`config.mk`:
```
export PLATFORM = asap7
export DESIGN_NAME = ram_arbiter
export DESIGN_NICKNAME = d
export VERILOG_FILES = /design/src/rtl/ram_arbiter.sv
export SDC_FILE = /design/constraint.sdc
export NUM_CORES = 1
export LEC_CHECK = 0
export BUFFER_PORTS_ARGS = -buffer_cell BUFx2_ASAP7_75t_R
export CELL_PAD_IN_SITES_DETAIL_PLACEMENT = 1
export CELL_PAD_IN_SITES_GLOBAL_PLACEMENT = 1
export CORE_MARGIN = 1
export CORE_UTILIZATION = 21
export CORNER = TC
export DETAILED_ROUTE_END_ITERATION = 7
export PLACE_DENSITY_LB_ADDON = 0.12
export SLEW_MARGIN = 40
export SYNTH_ARGS = -nofsm -noshare
export SYNTH_HDL_FRONTEND = slang
export SYNTH_SLANG_ARGS = --single-unit
```
`constraint.sdc`:
```
# times in ps, capacitances in fF
create_clock -name clk -period 180 [get_ports clk]
set_input_delay 9 -clock clk [delete_from_list [all_inputs] [get_ports clk]]
set_output_delay 9 -clock clk [all_outputs]
set_load 1 [all_outputs]
```
`src/rtl/ram_arbiter.sv`:
```
// Two-port RAM arbiter: fetch (read-only) vs data load/store, with a data-side lock.
// Define RAM_ARB_RR_EN for round-robin priority in ARB; otherwise data wins conflicts.
module ram_arbiter #(
   parameter int AW = 8,
   parameter int DW = 8
) (
   input  logic          clk,
   input  logic          rst,
   input  logic          f_req,
   input  logic [AW-1:0] f_addr,
   output logic          f_gnt,
   output logic          f_rvalid,
   output logic [DW-1:0] f_rdata,
   input  logic          d_req,
   input  logic          d_we,
   input  logic          d_lock,
   input  logic [AW-1:0] d_addr,
   input  logic [DW-1:0] d_wdata,
   output logic          d_gnt,
   output logic          d_rvalid,
   output logic [DW-1:0] d_rdata,
   output logic          ram_rd_en,
   output logic [AW-1:0] ram_rd_adress,
   output logic          ram_write_en,
   output logic [AW-1:0] ram_write_adress,
   output logic [DW-1:0] ram_data_in,
   input  logic [DW-1:0] ram_data_out
);

   typedef enum logic {ARB, LOCK_D} state_t;

   state_t state, state_nxt;
   logic   f_win, d_win;

`ifdef RAM_ARB_RR_EN
   logic last_f;  // 1 = fetch port was granted most recently
`endif

   // NOTE: every signal written in an always_comb gets a default first so no latch is inferred.
   always_comb begin
      f_win = 1'b0;
      d_win = 1'b0;
      if (!rst) begin
         if (state == LOCK_D) begin
            d_win = d_req;
         end else if (f_req && d_req) begin
`ifdef RAM_ARB_RR_EN
            d_win = last_f;
            f_win = !last_f;
`else
            d_win = 1'b1;
`endif
         end else begin
            f_win = f_req;
            d_win = d_req;
         end
      end
   end

   assign f_gnt = f_win;
   assign d_gnt = d_win;

   always_comb begin
      ram_rd_en        = 1'b0;
      ram_rd_adress    = '0;
      ram_write_en     = 1'b0;
      ram_write_adress = '0;
      ram_data_in      = '0;
      if (f_win) begin
         ram_rd_en     = 1'b1;
         ram_rd_adress = f_addr;
      end else if (d_win) begin
         if (d_we) begin
            ram_write_en     = 1'b1;
            ram_write_adress = d_addr;
            ram_data_in      = d_wdata;
         end else begin
            ram_rd_en     = 1'b1;
            ram_rd_adress = d_addr;
         end
      end
   end

   always_comb begin
      state_nxt = state;
      case (state)
         ARB:     if (d_win && d_lock) state_nxt = LOCK_D;
         LOCK_D:  if (!d_lock)         state_nxt = ARB;
         default: state_nxt = ARB;
      endcase
   end

   // NOTE: sequential state uses non-blocking assignments so all registers update together.
   always_ff @(posedge clk or posedge rst) begin
      if (rst) begin
         state    <= ARB;
         f_rvalid <= 1'b0;
         d_rvalid <= 1'b0;
      end else begin
         state    <= state_nxt;
         f_rvalid <= f_win;
         d_rvalid <= d_win && !d_we;
      end
   end

`ifdef RAM_ARB_RR_EN
   always_ff @(posedge clk or posedge rst) begin
      if (rst)        last_f <= 1'b1;
      else if (f_win) last_f <= 1'b1;
      else if (d_win) last_f <= 1'b0;
   end
`endif

   // The RAM has one read port; each requester qualifies the shared data with its rvalid.
   assign f_rdata = ram_data_out;
   assign d_rdata = ram_data_out;

endmodule

```
## Word-level counts from Yosys, hierarchy flattened

Index checks and enable logic that the tools add are counted.

- Muxes and demuxes: 24
- Bitwise logic cells: 1
- Reduce and logical (&&, ||, !) cells: 4

Operators by type and width:

| operator | number |
|---|---|
| 8-bit two-way mux | 9 |
| 1-bit two-way mux | 14 |
| 1-bit logical AND | 3 |
| 1-bit case mux with 2 select lines | 1 |
| 1-bit logical NOT | 1 |
| 1-bit inverter | 1 |

- Bits in registers: 3
- Input bits: 38
- Output and inout port bits: 46
- Logic and storage cells: 32

## Depth between registers and ports, before layout

Gate-level depths: netlist (run 1).

- Depth after elaboration: 7
- Depth in mapped cells: 5
- Depth with buffers taken out: 3

## Least setup slack after synthesis (run 1)

No wires, ideal clock.

- Path type: flip-flop to output port
- From: register state
- To: output port ram_rd_adress[0]
- Arrival: 178.2 ps
- Required time: 171.0 ps
- Slack: -7.2 ps
- Cell stages (with the launch flop): 5
- Path buffers: 1
- Path through: DFFASRHQNx1 NAND2x1 OR2x4 BUFx4f AOI221x1

- Word-level cells in the longest chain between the ends: 4
- Elaborated cells between the ends (all ways): 6
- Classes of those cells: 6 x mux

RTL lines:

| element | line | RTL |
|---|---|---|
| start, declared | 32 | `state_t state, state_nxt;` |
| start signal, assigned | 100 | `state <= state_nxt;` |
| 1-bit two-way mux | 44 | `if (state == LOCK_D) begin` |
| 1-bit two-way mux | 43 | `if (!rst) begin` |
| 8-bit two-way mux | 72 | `end else if (d_win) begin` |
| 8-bit two-way mux * | 69 | `if (f_win) begin` |
| end, declared | 23 | `output logic [AW-1:0] ram_rd_adress,` |

Every way passes the cells marked *; elsewhere a longest branch is shown, timed or not.

## Final worst setup path (run 1)

- From: register state
- To: output port ram_rd_adress[7]

Same word-level chain as after synthesis.

==> results of run 1 <==
metrics by stage:
stage,cells,power [mW]
floorplan,91,0.0526
global placement,183,0.0687
detailed placement,183,0.0688
CTS,189,0.107
global route,189,0.110
finish,189,0.105
cell families (layout without fill, tap and decap cells):
group           count (synthesis)  in the layout
compound gates                 18             18
buf+inv                        35             85
flops                           3              3
other cells                     1              3
simple gates                   32             32
worst register-to-register path: stages, from the launching register on:
cell	delay, ps
DFFASRHQNx1_ASAP7_75t_R	67
NAND2x2_ASAP7_75t_R	22
BUFx6f_ASAP7_75t_R	26
BUFx3_ASAP7_75t_R	19
NOR2x1_ASAP7_75t_R	13
state kept, by name (all words and copies together) (netlist names):
register	flops
d_rvalid	1
f_rvalid	1
state	1
layer usage:
layer	GRT usage (%)	routed length, um
M2	9.60	115
M3	8.42	116
M4	2.25	30
M5	2.41	23
M6	0.259	1
M7	0	0
power groups by stage:
stage	clock network [mW]	logic, mW	registers (mW)
final	0.0339	0.0567	0.0145
after global routing	0.0354	0.0599	0.0145
after CTS	0.0344	0.0576	0.0145
after detailed placement	0	0.0541	0.0147
after global placement	0	0.0540	0.0146
after floorplan	0	0.0380	0.0146
cells in the mapped netlist:
master                    n
INVx1_ASAP7_75t_R        12
NAND2x1_ASAP7_75t_R       2
OR2x4_ASAP7_75t_R         1
OAI21x1_ASAP7_75t_R       8
BUFx2_ASAP7_75t_R        16
BUFx12f_ASAP7_75t_R       1
BUFx4f_ASAP7_75t_R        3
OR3x1_ASAP7_75t_R         8
OA21x2_ASAP7_75t_R        1
AND2x2_ASAP7_75t_R       17
AND3x4_ASAP7_75t_R        1
BUFx6f_ASAP7_75t_R        2
TIEHIx1_ASAP7_75t_R       1
AOI21x1_ASAP7_75t_R       1
INVx4_ASAP7_75t_R         1
OR2x2_ASAP7_75t_R         1
AND3x1_ASAP7_75t_R        1
AOI221x1_ASAP7_75t_R      8
NOR2x1_ASAP7_75t_R        1
DFFASRHQNx1_ASAP7_75t_R   3
worst max path at each step:
stage / startpoint / endpoint / cells after the start
2_1_floorplan: state / ram_rd_adress[0] / 4
3_3_place_gp: state / ram_rd_adress[2] / 5
3_5_place_dp: state / ram_rd_adress[2] / 5
4_1_cts: state / ram_rd_adress[5] / 5
5_1_grt: state / ram_rd_adress[5] / 5
6_report: state / ram_rd_adress[7] / 5
cell type report:
type,count,share of cell area (%)
tap,48,9.45
timing repair buffer,68,36.4
sequential,3,7.68
clock buffer,4,1.97
multi-input combinational,50,39.5
inverter,13,4.13
tie,3,0.886
what timing repair did:
item	in CTS	in global routing
endpoints found under the setup margin	10	10
cloned	1	0
endpoints found under the hold margin	1	0
pin swaps	6	2
hold buffers	1	0
resized for setup	14	0
==> run summary, run 1 <==
ROUTE
---------------------------------------------------------------------------------
Number of antenna-violating nets in the routed design                           0
# DRC                                                                           0
Drt first-iter violations                                                       9
Post-detailed-route via-to-cell ratio                                        4.89
Router iterations before antenna repair                                         2
Vias post-DR                                                                  924
Mean routed wirelength per cell                                           1.52 um
Total Routed Length                                                        287 um

STA
---------------------------------------------------------------------------------
Slack of the critical path                                               -48.4 ps
Number of failing setup endpoints in the final timing report                   10
Shortest period the worst path allows                                      228 ps
Hold Worst Slack                                                          2.67 ps
Final number of hold-violating endpoints                                        0
Transition time of the tightest slew-check pin                            87.9 ps
Number of max-slew violations in the final report                               0
Setup repair after global routing missed its margin                           yes
Relative slew slack                                                         72.5%
Final Cycle Share                                                            127%
Final TNS setup                                                           -441 ps
Final setup skew                                                          1.68 ps
Max Clk Rate                                                             4.38 GHz

CLOCK NETWORK
---------------------------------------------------------------------------------
CTS root buffer                                                      BUFx2_ASAP7_75t_R
Clock buffers created by TritonCTS                                              3
Register clock-pin slew on the reported worst setup and hold paths          11 ps
H-tree level count                                                              1
Number of setup buffers added after CTS                                         0
TritonCTS clock tree                                                         done
Clk sinks                                                                       3
Deepest clock path buffer count                                                 2
Clock latency on the worst-skew pair                                        35 ps

CELLS AND AREA
---------------------------------------------------------------------------------
Area taken by flip-flops and latches                                     1.14 um2
Fraction of layout instances using a drive strength above 1                 67.4%
Most common cell after layout, fill and taps aside                   BUFx2_ASAP7_75t_R
Final core utilization                                                      34.1%
Total of fill cells in the finished design                                    299
Post-layout net count                                                         180
Commonest cells after routing, fill and taps aside                   54 x BUFx2_ASAP7_75t_R, 17 x AND2x2_ASAP7_75t_R, 15 x BUFx3_ASAP7_75t_R
Synth-to-Final Area Change                                                  54.4%
Area occupied by multi-input gates                                       5.85 um2
Final standard cell area without fillers                                 14.8 um2
Antenna diode instance count                                                    0

FLOORPLAN
---------------------------------------------------------------------------------
CORE AREA                                                                43.4 um2
Height of the die                                                         8.76 um
Starting utilization of the core area                                       22.1%
Total Die Area                                                           76.7 um2
Floorplan die width                                                       8.76 um
Std-Cell Rows                                                                  24
Number of top-level pins                                                       84

POWER
---------------------------------------------------------------------------------
Clock power frac                                                            32.3%
Switching share of total power                                              37.2%
Power per Cell Area                                                   7090 mW/mm2
Maximum VDD drop                                                          1120 uV
Total internal power                                                    0.0660 mW
Switching power                                                         0.0391 mW
Total leakage power                                                       13.1 nW
Proportion of power drawn by combinational gates                            54.0%
Relative contribution of sequential cells to total power                    13.8%

WORST SETUP PATH
---------------------------------------------------------------------------------
Combined buffer and inverter count along the critical path                      2
Worst Setup End Kind                                                 primary output
Cell chain of the critical path                                      NAND2x2, BUFx6f, OR3x1, AOI221x1, BUFx3
Top delay family on crit path                                          flip-flops
Critical path class                                                  register to primary output
Cell type of the slowest stage on the worst timing path              DFFASRHQNx1_ASAP7_75t_R
Crit Path Max Fanout                                                            6
Arrival time reported for the critical path endpoint                       219 ps
Beginning of the worst register-to-register path                            state
Largest incremental delay on the critical path                              70 ps
Critical path launch point type                                          register
Register-to-register setup slack                                            10 ps
Data required time at the worst endpoint                                   171 ps
Reg-to-Reg End                                                           f_rvalid
Worst Reg2Reg Path Length in Cells                                              4

SYNTH
---------------------------------------------------------------------------------
Synthesized-area fraction occupied by xor and xnor cells                       0%
Compound-gate portion of the synthesized area                               29.0%
Post-synthesis register bit count                                               3
Number of cells produced by synthesis                                          89
Area leader, netlist                                                 AOI221x1_ASAP7_75t_R
Synth area leaders                                                   AOI221x1_ASAP7_75t_R 17%, AND2x2_ASAP7_75t_R 16%, BUFx2_ASAP7_75t_R 12%, DFFASRHQNx1_ASAP7_75t_R 12%, OAI21x1_ASAP7_75t_R 9.7%
Adder-Cell Fraction of Synth Area                                              0%
Dominant combinational cell family by area after synthesis           simple AND/OR/NAND/NOR gates
Post-synthesis sequential area ratio                                        11.9%
Mean area per synthesized cell                                          0.108 um2
Number of different library cells in the post-synthesis netlist                20
Number of warnings issued by yosys                                              1
Area fraction in and, or, nand and nor cells after synthesis                30.7%
Share of the synthesized area in the top cell type                          17.0%
Synthesized area                                                         9.59 um2

GLOBAL ROUTE
---------------------------------------------------------------------------------
Global-route total usage across every layer                                 4.64%
Maximum number of pins on one net before global-route repair                   18
Vias in the first global route                                                958
First-pass GRT wire length                                                 457 um
Overflow left after global routing                                              0

RUN STATUS
---------------------------------------------------------------------------------
Run status                                                           complete, but fails checks
Failing checks                                                       setup timing

RUN
---------------------------------------------------------------------------------
Max-cap viol count                                                              0

MIN PATH
---------------------------------------------------------------------------------
Worst min path class                                                 input pin to register
Origin of the worst min-delay path                                           d_we
Depth of the worst hold-timing path                                             3
Capture endpoint of the worst hold path                                  d_rvalid

PLACE
---------------------------------------------------------------------------------
Half-perimeter wire length after detailed placement                        257 um
Count of buffers from port buffering                                           59
Pre-CTS worst setup slack                                                -12.7 ps
Routability cong.                                                           0.481
Placed Area                                                              14.1 um2

Note: power is estimated with default switching activity, not from simulation.
==> run 2, diff against run 1 <==
--- a/config.mk
+++ b/config.mk
@@ -12,6 +12,7 @@
 export CORE_UTILIZATION = 21
 export CORNER = TC
 export DETAILED_ROUTE_END_ITERATION = 7
+export GPL_TIMING_DRIVEN = 0
 export PLACE_DENSITY_LB_ADDON = 0.12
 export SLEW_MARGIN = 40
 export SYNTH_ARGS = -nofsm -noshare
==> constraint.sdc (replaced) <==
# times in ps, capacitances in fF
create_clock -name clk -period 180 [get_ports clk]
set_input_delay 9 -clock clk [delete_from_list [all_inputs] [get_ports clk]]
set_output_delay 9 -clock clk [all_outputs]
set_load 10 [all_outputs]
==> run summary, run 2 (synthesis gave the netlist of run 1 again) <==
CLOCK NETWORK
---------------------------------------------------------------------------------
Deepest clock path buffer count                                                 2   unchanged
Clock buffers created by TritonCTS                                              3   unchanged
Clock latency on the worst-skew pair                                        35 ps   about the same
Clk sinks                                                                       3   unchanged
CTS root buffer                                                      BUFx2_ASAP7_75t_R   unchanged
TritonCTS clock tree                                                         done   unchanged
H-tree level count                                                              1   unchanged
Register clock-pin slew on the reported worst setup and hold paths          11 ps   about the same

GLOBAL ROUTE
---------------------------------------------------------------------------------
Global-route total usage across every layer                                 5.43%   was 4.64%
Maximum number of pins on one net before global-route repair                   18   unchanged
Overflow left after global routing                                              0   unchanged
First-pass GRT wire length                                                 539 um   was 457 um
Vias in the first global route                                               1151   was 958

CELLS AND AREA
---------------------------------------------------------------------------------
Final standard cell area without fillers                                 18.0 um2   was 14.8 um2
Antenna diode instance count                                                    0   unchanged
Most common cell after layout, fill and taps aside                   BUFx2_ASAP7_75t_R   unchanged
Commonest cells after routing, fill and taps aside                   83 x BUFx2_ASAP7_75t_R, 17 x AND2x2_ASAP7_75t_R, 14 x BUFx6f_ASAP7_75t_R   was 54 x BUFx2_ASAP7_75t_R, 17 x AND2x2_ASAP7_75t_R, 15 x BUFx3_ASAP7_75t_R
Registers with the most flip-flops                                   d_rvalid: 1 flops, f_rvalid: 1 flops, state: 1 flops   unchanged
Layout Cells excl Fill                                                        221   was 189
Total of fill cells in the finished design                                    332   was 299
Synth-to-Final Area Change                                                  87.7%   was 54.4%
Post-layout net count                                                         212   was 180
Fraction of layout instances using a drive strength above 1                 73.4%   was 67.4%

RUN
---------------------------------------------------------------------------------
Max-cap viol count                                                              0   unchanged

ROUTE
---------------------------------------------------------------------------------
DR WL M4                                                                    47 um   was 30 um
Length of routed wiring on M2                                              123 um   was 115 um
Router iterations before antenna repair                                         3   was 2
Total Routed Length                                                        337 um   was 287 um
Post-detailed-route via-to-cell ratio                                        4.65   was 4.89
Drt first-iter violations                                                       1   was 9
Vias post-DR                                                                 1028   was 924
Mean routed wirelength per cell                                           1.52 um   about the same
M3 routed WL                                                               139 um   was 116 um
# DRC                                                                           0   unchanged
Number of antenna-violating nets in the routed design                           0   unchanged

PLACE
---------------------------------------------------------------------------------
Placed Instances                                                              214   was 183
Count of buffers from port buffering                                           75   was 59
Routability cong.                                                           0.530   was 0.481
Half-perimeter wire length after detailed placement                        308 um   was 257 um
Placed Area                                                              16.8 um2   was 14.1 um2

STA
---------------------------------------------------------------------------------
Max Clk Rate                                                             4.22 GHz   was 4.38 GHz
Final Cycle Share                                                            132%   was 127%
Relative slew slack                                                         71.6%   was 72.5%
Transition time of the tightest slew-check pin                            91.0 ps   was 87.9 ps
Final number of hold-violating endpoints                                        1   was 0
Hold Worst Slack                                                        -0.328 ps   was 2.67 ps
Final setup skew                                                          1.78 ps   was 1.68 ps
Setup repair after global routing missed its margin                           yes   unchanged
Slack of the critical path                                               -56.9 ps   was -48.4 ps
Shortest period the worst path allows                                      237 ps   was 228 ps
Number of max-slew violations in the final report                               0   unchanged
Number of failing setup endpoints in the final timing report                   10   unchanged

POWER
---------------------------------------------------------------------------------
Maximum VDD drop                                                          1100 uV   was 1120 uV
Total leakage power                                                       17.7 nW   was 13.1 nW
Power per Cell Area                                                   9340 mW/mm2   was 7090 mW/mm2

WORST SETUP PATH
---------------------------------------------------------------------------------
Data required time at the worst endpoint                                   171 ps   about the same
Cell chain of the critical path                                      NAND2x2, BUFx6f, OR3x1, AOI221x1, BUFx6f   was NAND2x2, BUFx6f, OR3x1, AOI221x1, BUFx3
Critical path launch point type                                          register   unchanged
Arrival time reported for the critical path endpoint                       228 ps   was 219 ps
Crit-path most repeated cell                                         BUFx6f_ASAP7_75t_R
Critical path class                                                  register to primary output   unchanged
Cell type of the slowest stage on the worst timing path              DFFASRHQNx1_ASAP7_75t_R   unchanged
Crit Path Max Fanout                                                            5   was 6
Worst Setup End Kind                                                 primary output   unchanged
Top delay family on crit path                                          flip-flops   unchanged
Largest incremental delay on the critical path                              70 ps   about the same
Combined buffer and inverter count along the critical path                      2   unchanged

RUN STATUS
---------------------------------------------------------------------------------
Failing checks                                                       hold timing, setup timing   was setup timing
Run status                                                           complete, but fails checks   unchanged

FLOORPLAN
---------------------------------------------------------------------------------
Number of top-level pins                                                       84   unchanged
Height of the die                                                         8.76 um   unchanged
Total Die Area                                                           76.7 um2   unchanged
Std-Cell Rows                                                                  24   unchanged
Floorplan die width                                                       8.76 um   unchanged
Starting utilization of the core area                                       22.1%   unchanged
CORE AREA                                                                43.4 um2   unchanged

MIN PATH
---------------------------------------------------------------------------------
Worst min path class                                                 input pin to register   unchanged

==> run 2: final timing paths <==
kind                             from          endpoint  slack, ps  cells past startpoint
worst max-delay path            state  ram_rd_adress[6]        -57                      5
worst min-delay path            d_req          d_rvalid       -0.3                      2
worst max register to register  state          f_rvalid         23                      3
worst min register to register  state             state         98                      3
max in group asynchronous         rst          f_rvalid        144                      4
min in group asynchronous         rst             state         14                      4
==> run 2: final cells by class <==
cell class                      instances  area (um2)  share of cell area, %
Timing Repair Buffer                   80        6.72                   37.3
Multi-Input combinational cell         50        5.85                   32.5
Buffer                                 20        1.87                   10.4
Tap cell                               48        1.40                   7.77
Sequential cell                         3        1.14                   6.32
Inverter                               13       0.612                   3.40
Clock buffer                            4       0.292                   1.62
Tie cell                                3       0.131                  0.729
==> run 2: per-stage QoR <==
| step | setup slack, ps | TNS, ps | power (mW) | utilization (%) |
|---|---|---|---|---|
| after floorplan | -41.9 | -354 | 0.0993 | - |
| after global placement | -42.6 | -530 | 0.129 | 38.7 |
| after detailed placement | -42.1 | -532 | 0.130 | 38.7 |
| after CTS | -59.9 | -555 | 0.168 | 41.2 |
| after global routing | -65.2 | -598 | 0.173 | 41.5 |
| final | -56.9 | -529 | 0.168 | 41.5 |
==> run 2: power breakdown <==
group / internal (mW) / switching (mW)
logic: 0.0443 / 0.0760
clock network: 0.0222 / 0.0113
registers: 0.0138 / 0.000652
total: 0.0802 / 0.0879
==> run 2: metal layers <==
metal	GRT usage, %	part of all wire, %	vias to the layer above
M1	-	-	439
M2	10.4	36	463
M3	10.1	41	92
M4	3.22	14	32
M5	3.09	7.7	2
M6	0	0	0
M7	0	0	-
==> run 2: timing repair <==
action                                  CTS  global route
gates cloned                              1             0
endpoints found under the setup margin   20            13
endpoints found under the hold margin     4             0
hold buffers                              2             0
pin swaps                                 9             1
resized for setup                        27             3
setup buffers                             1             1
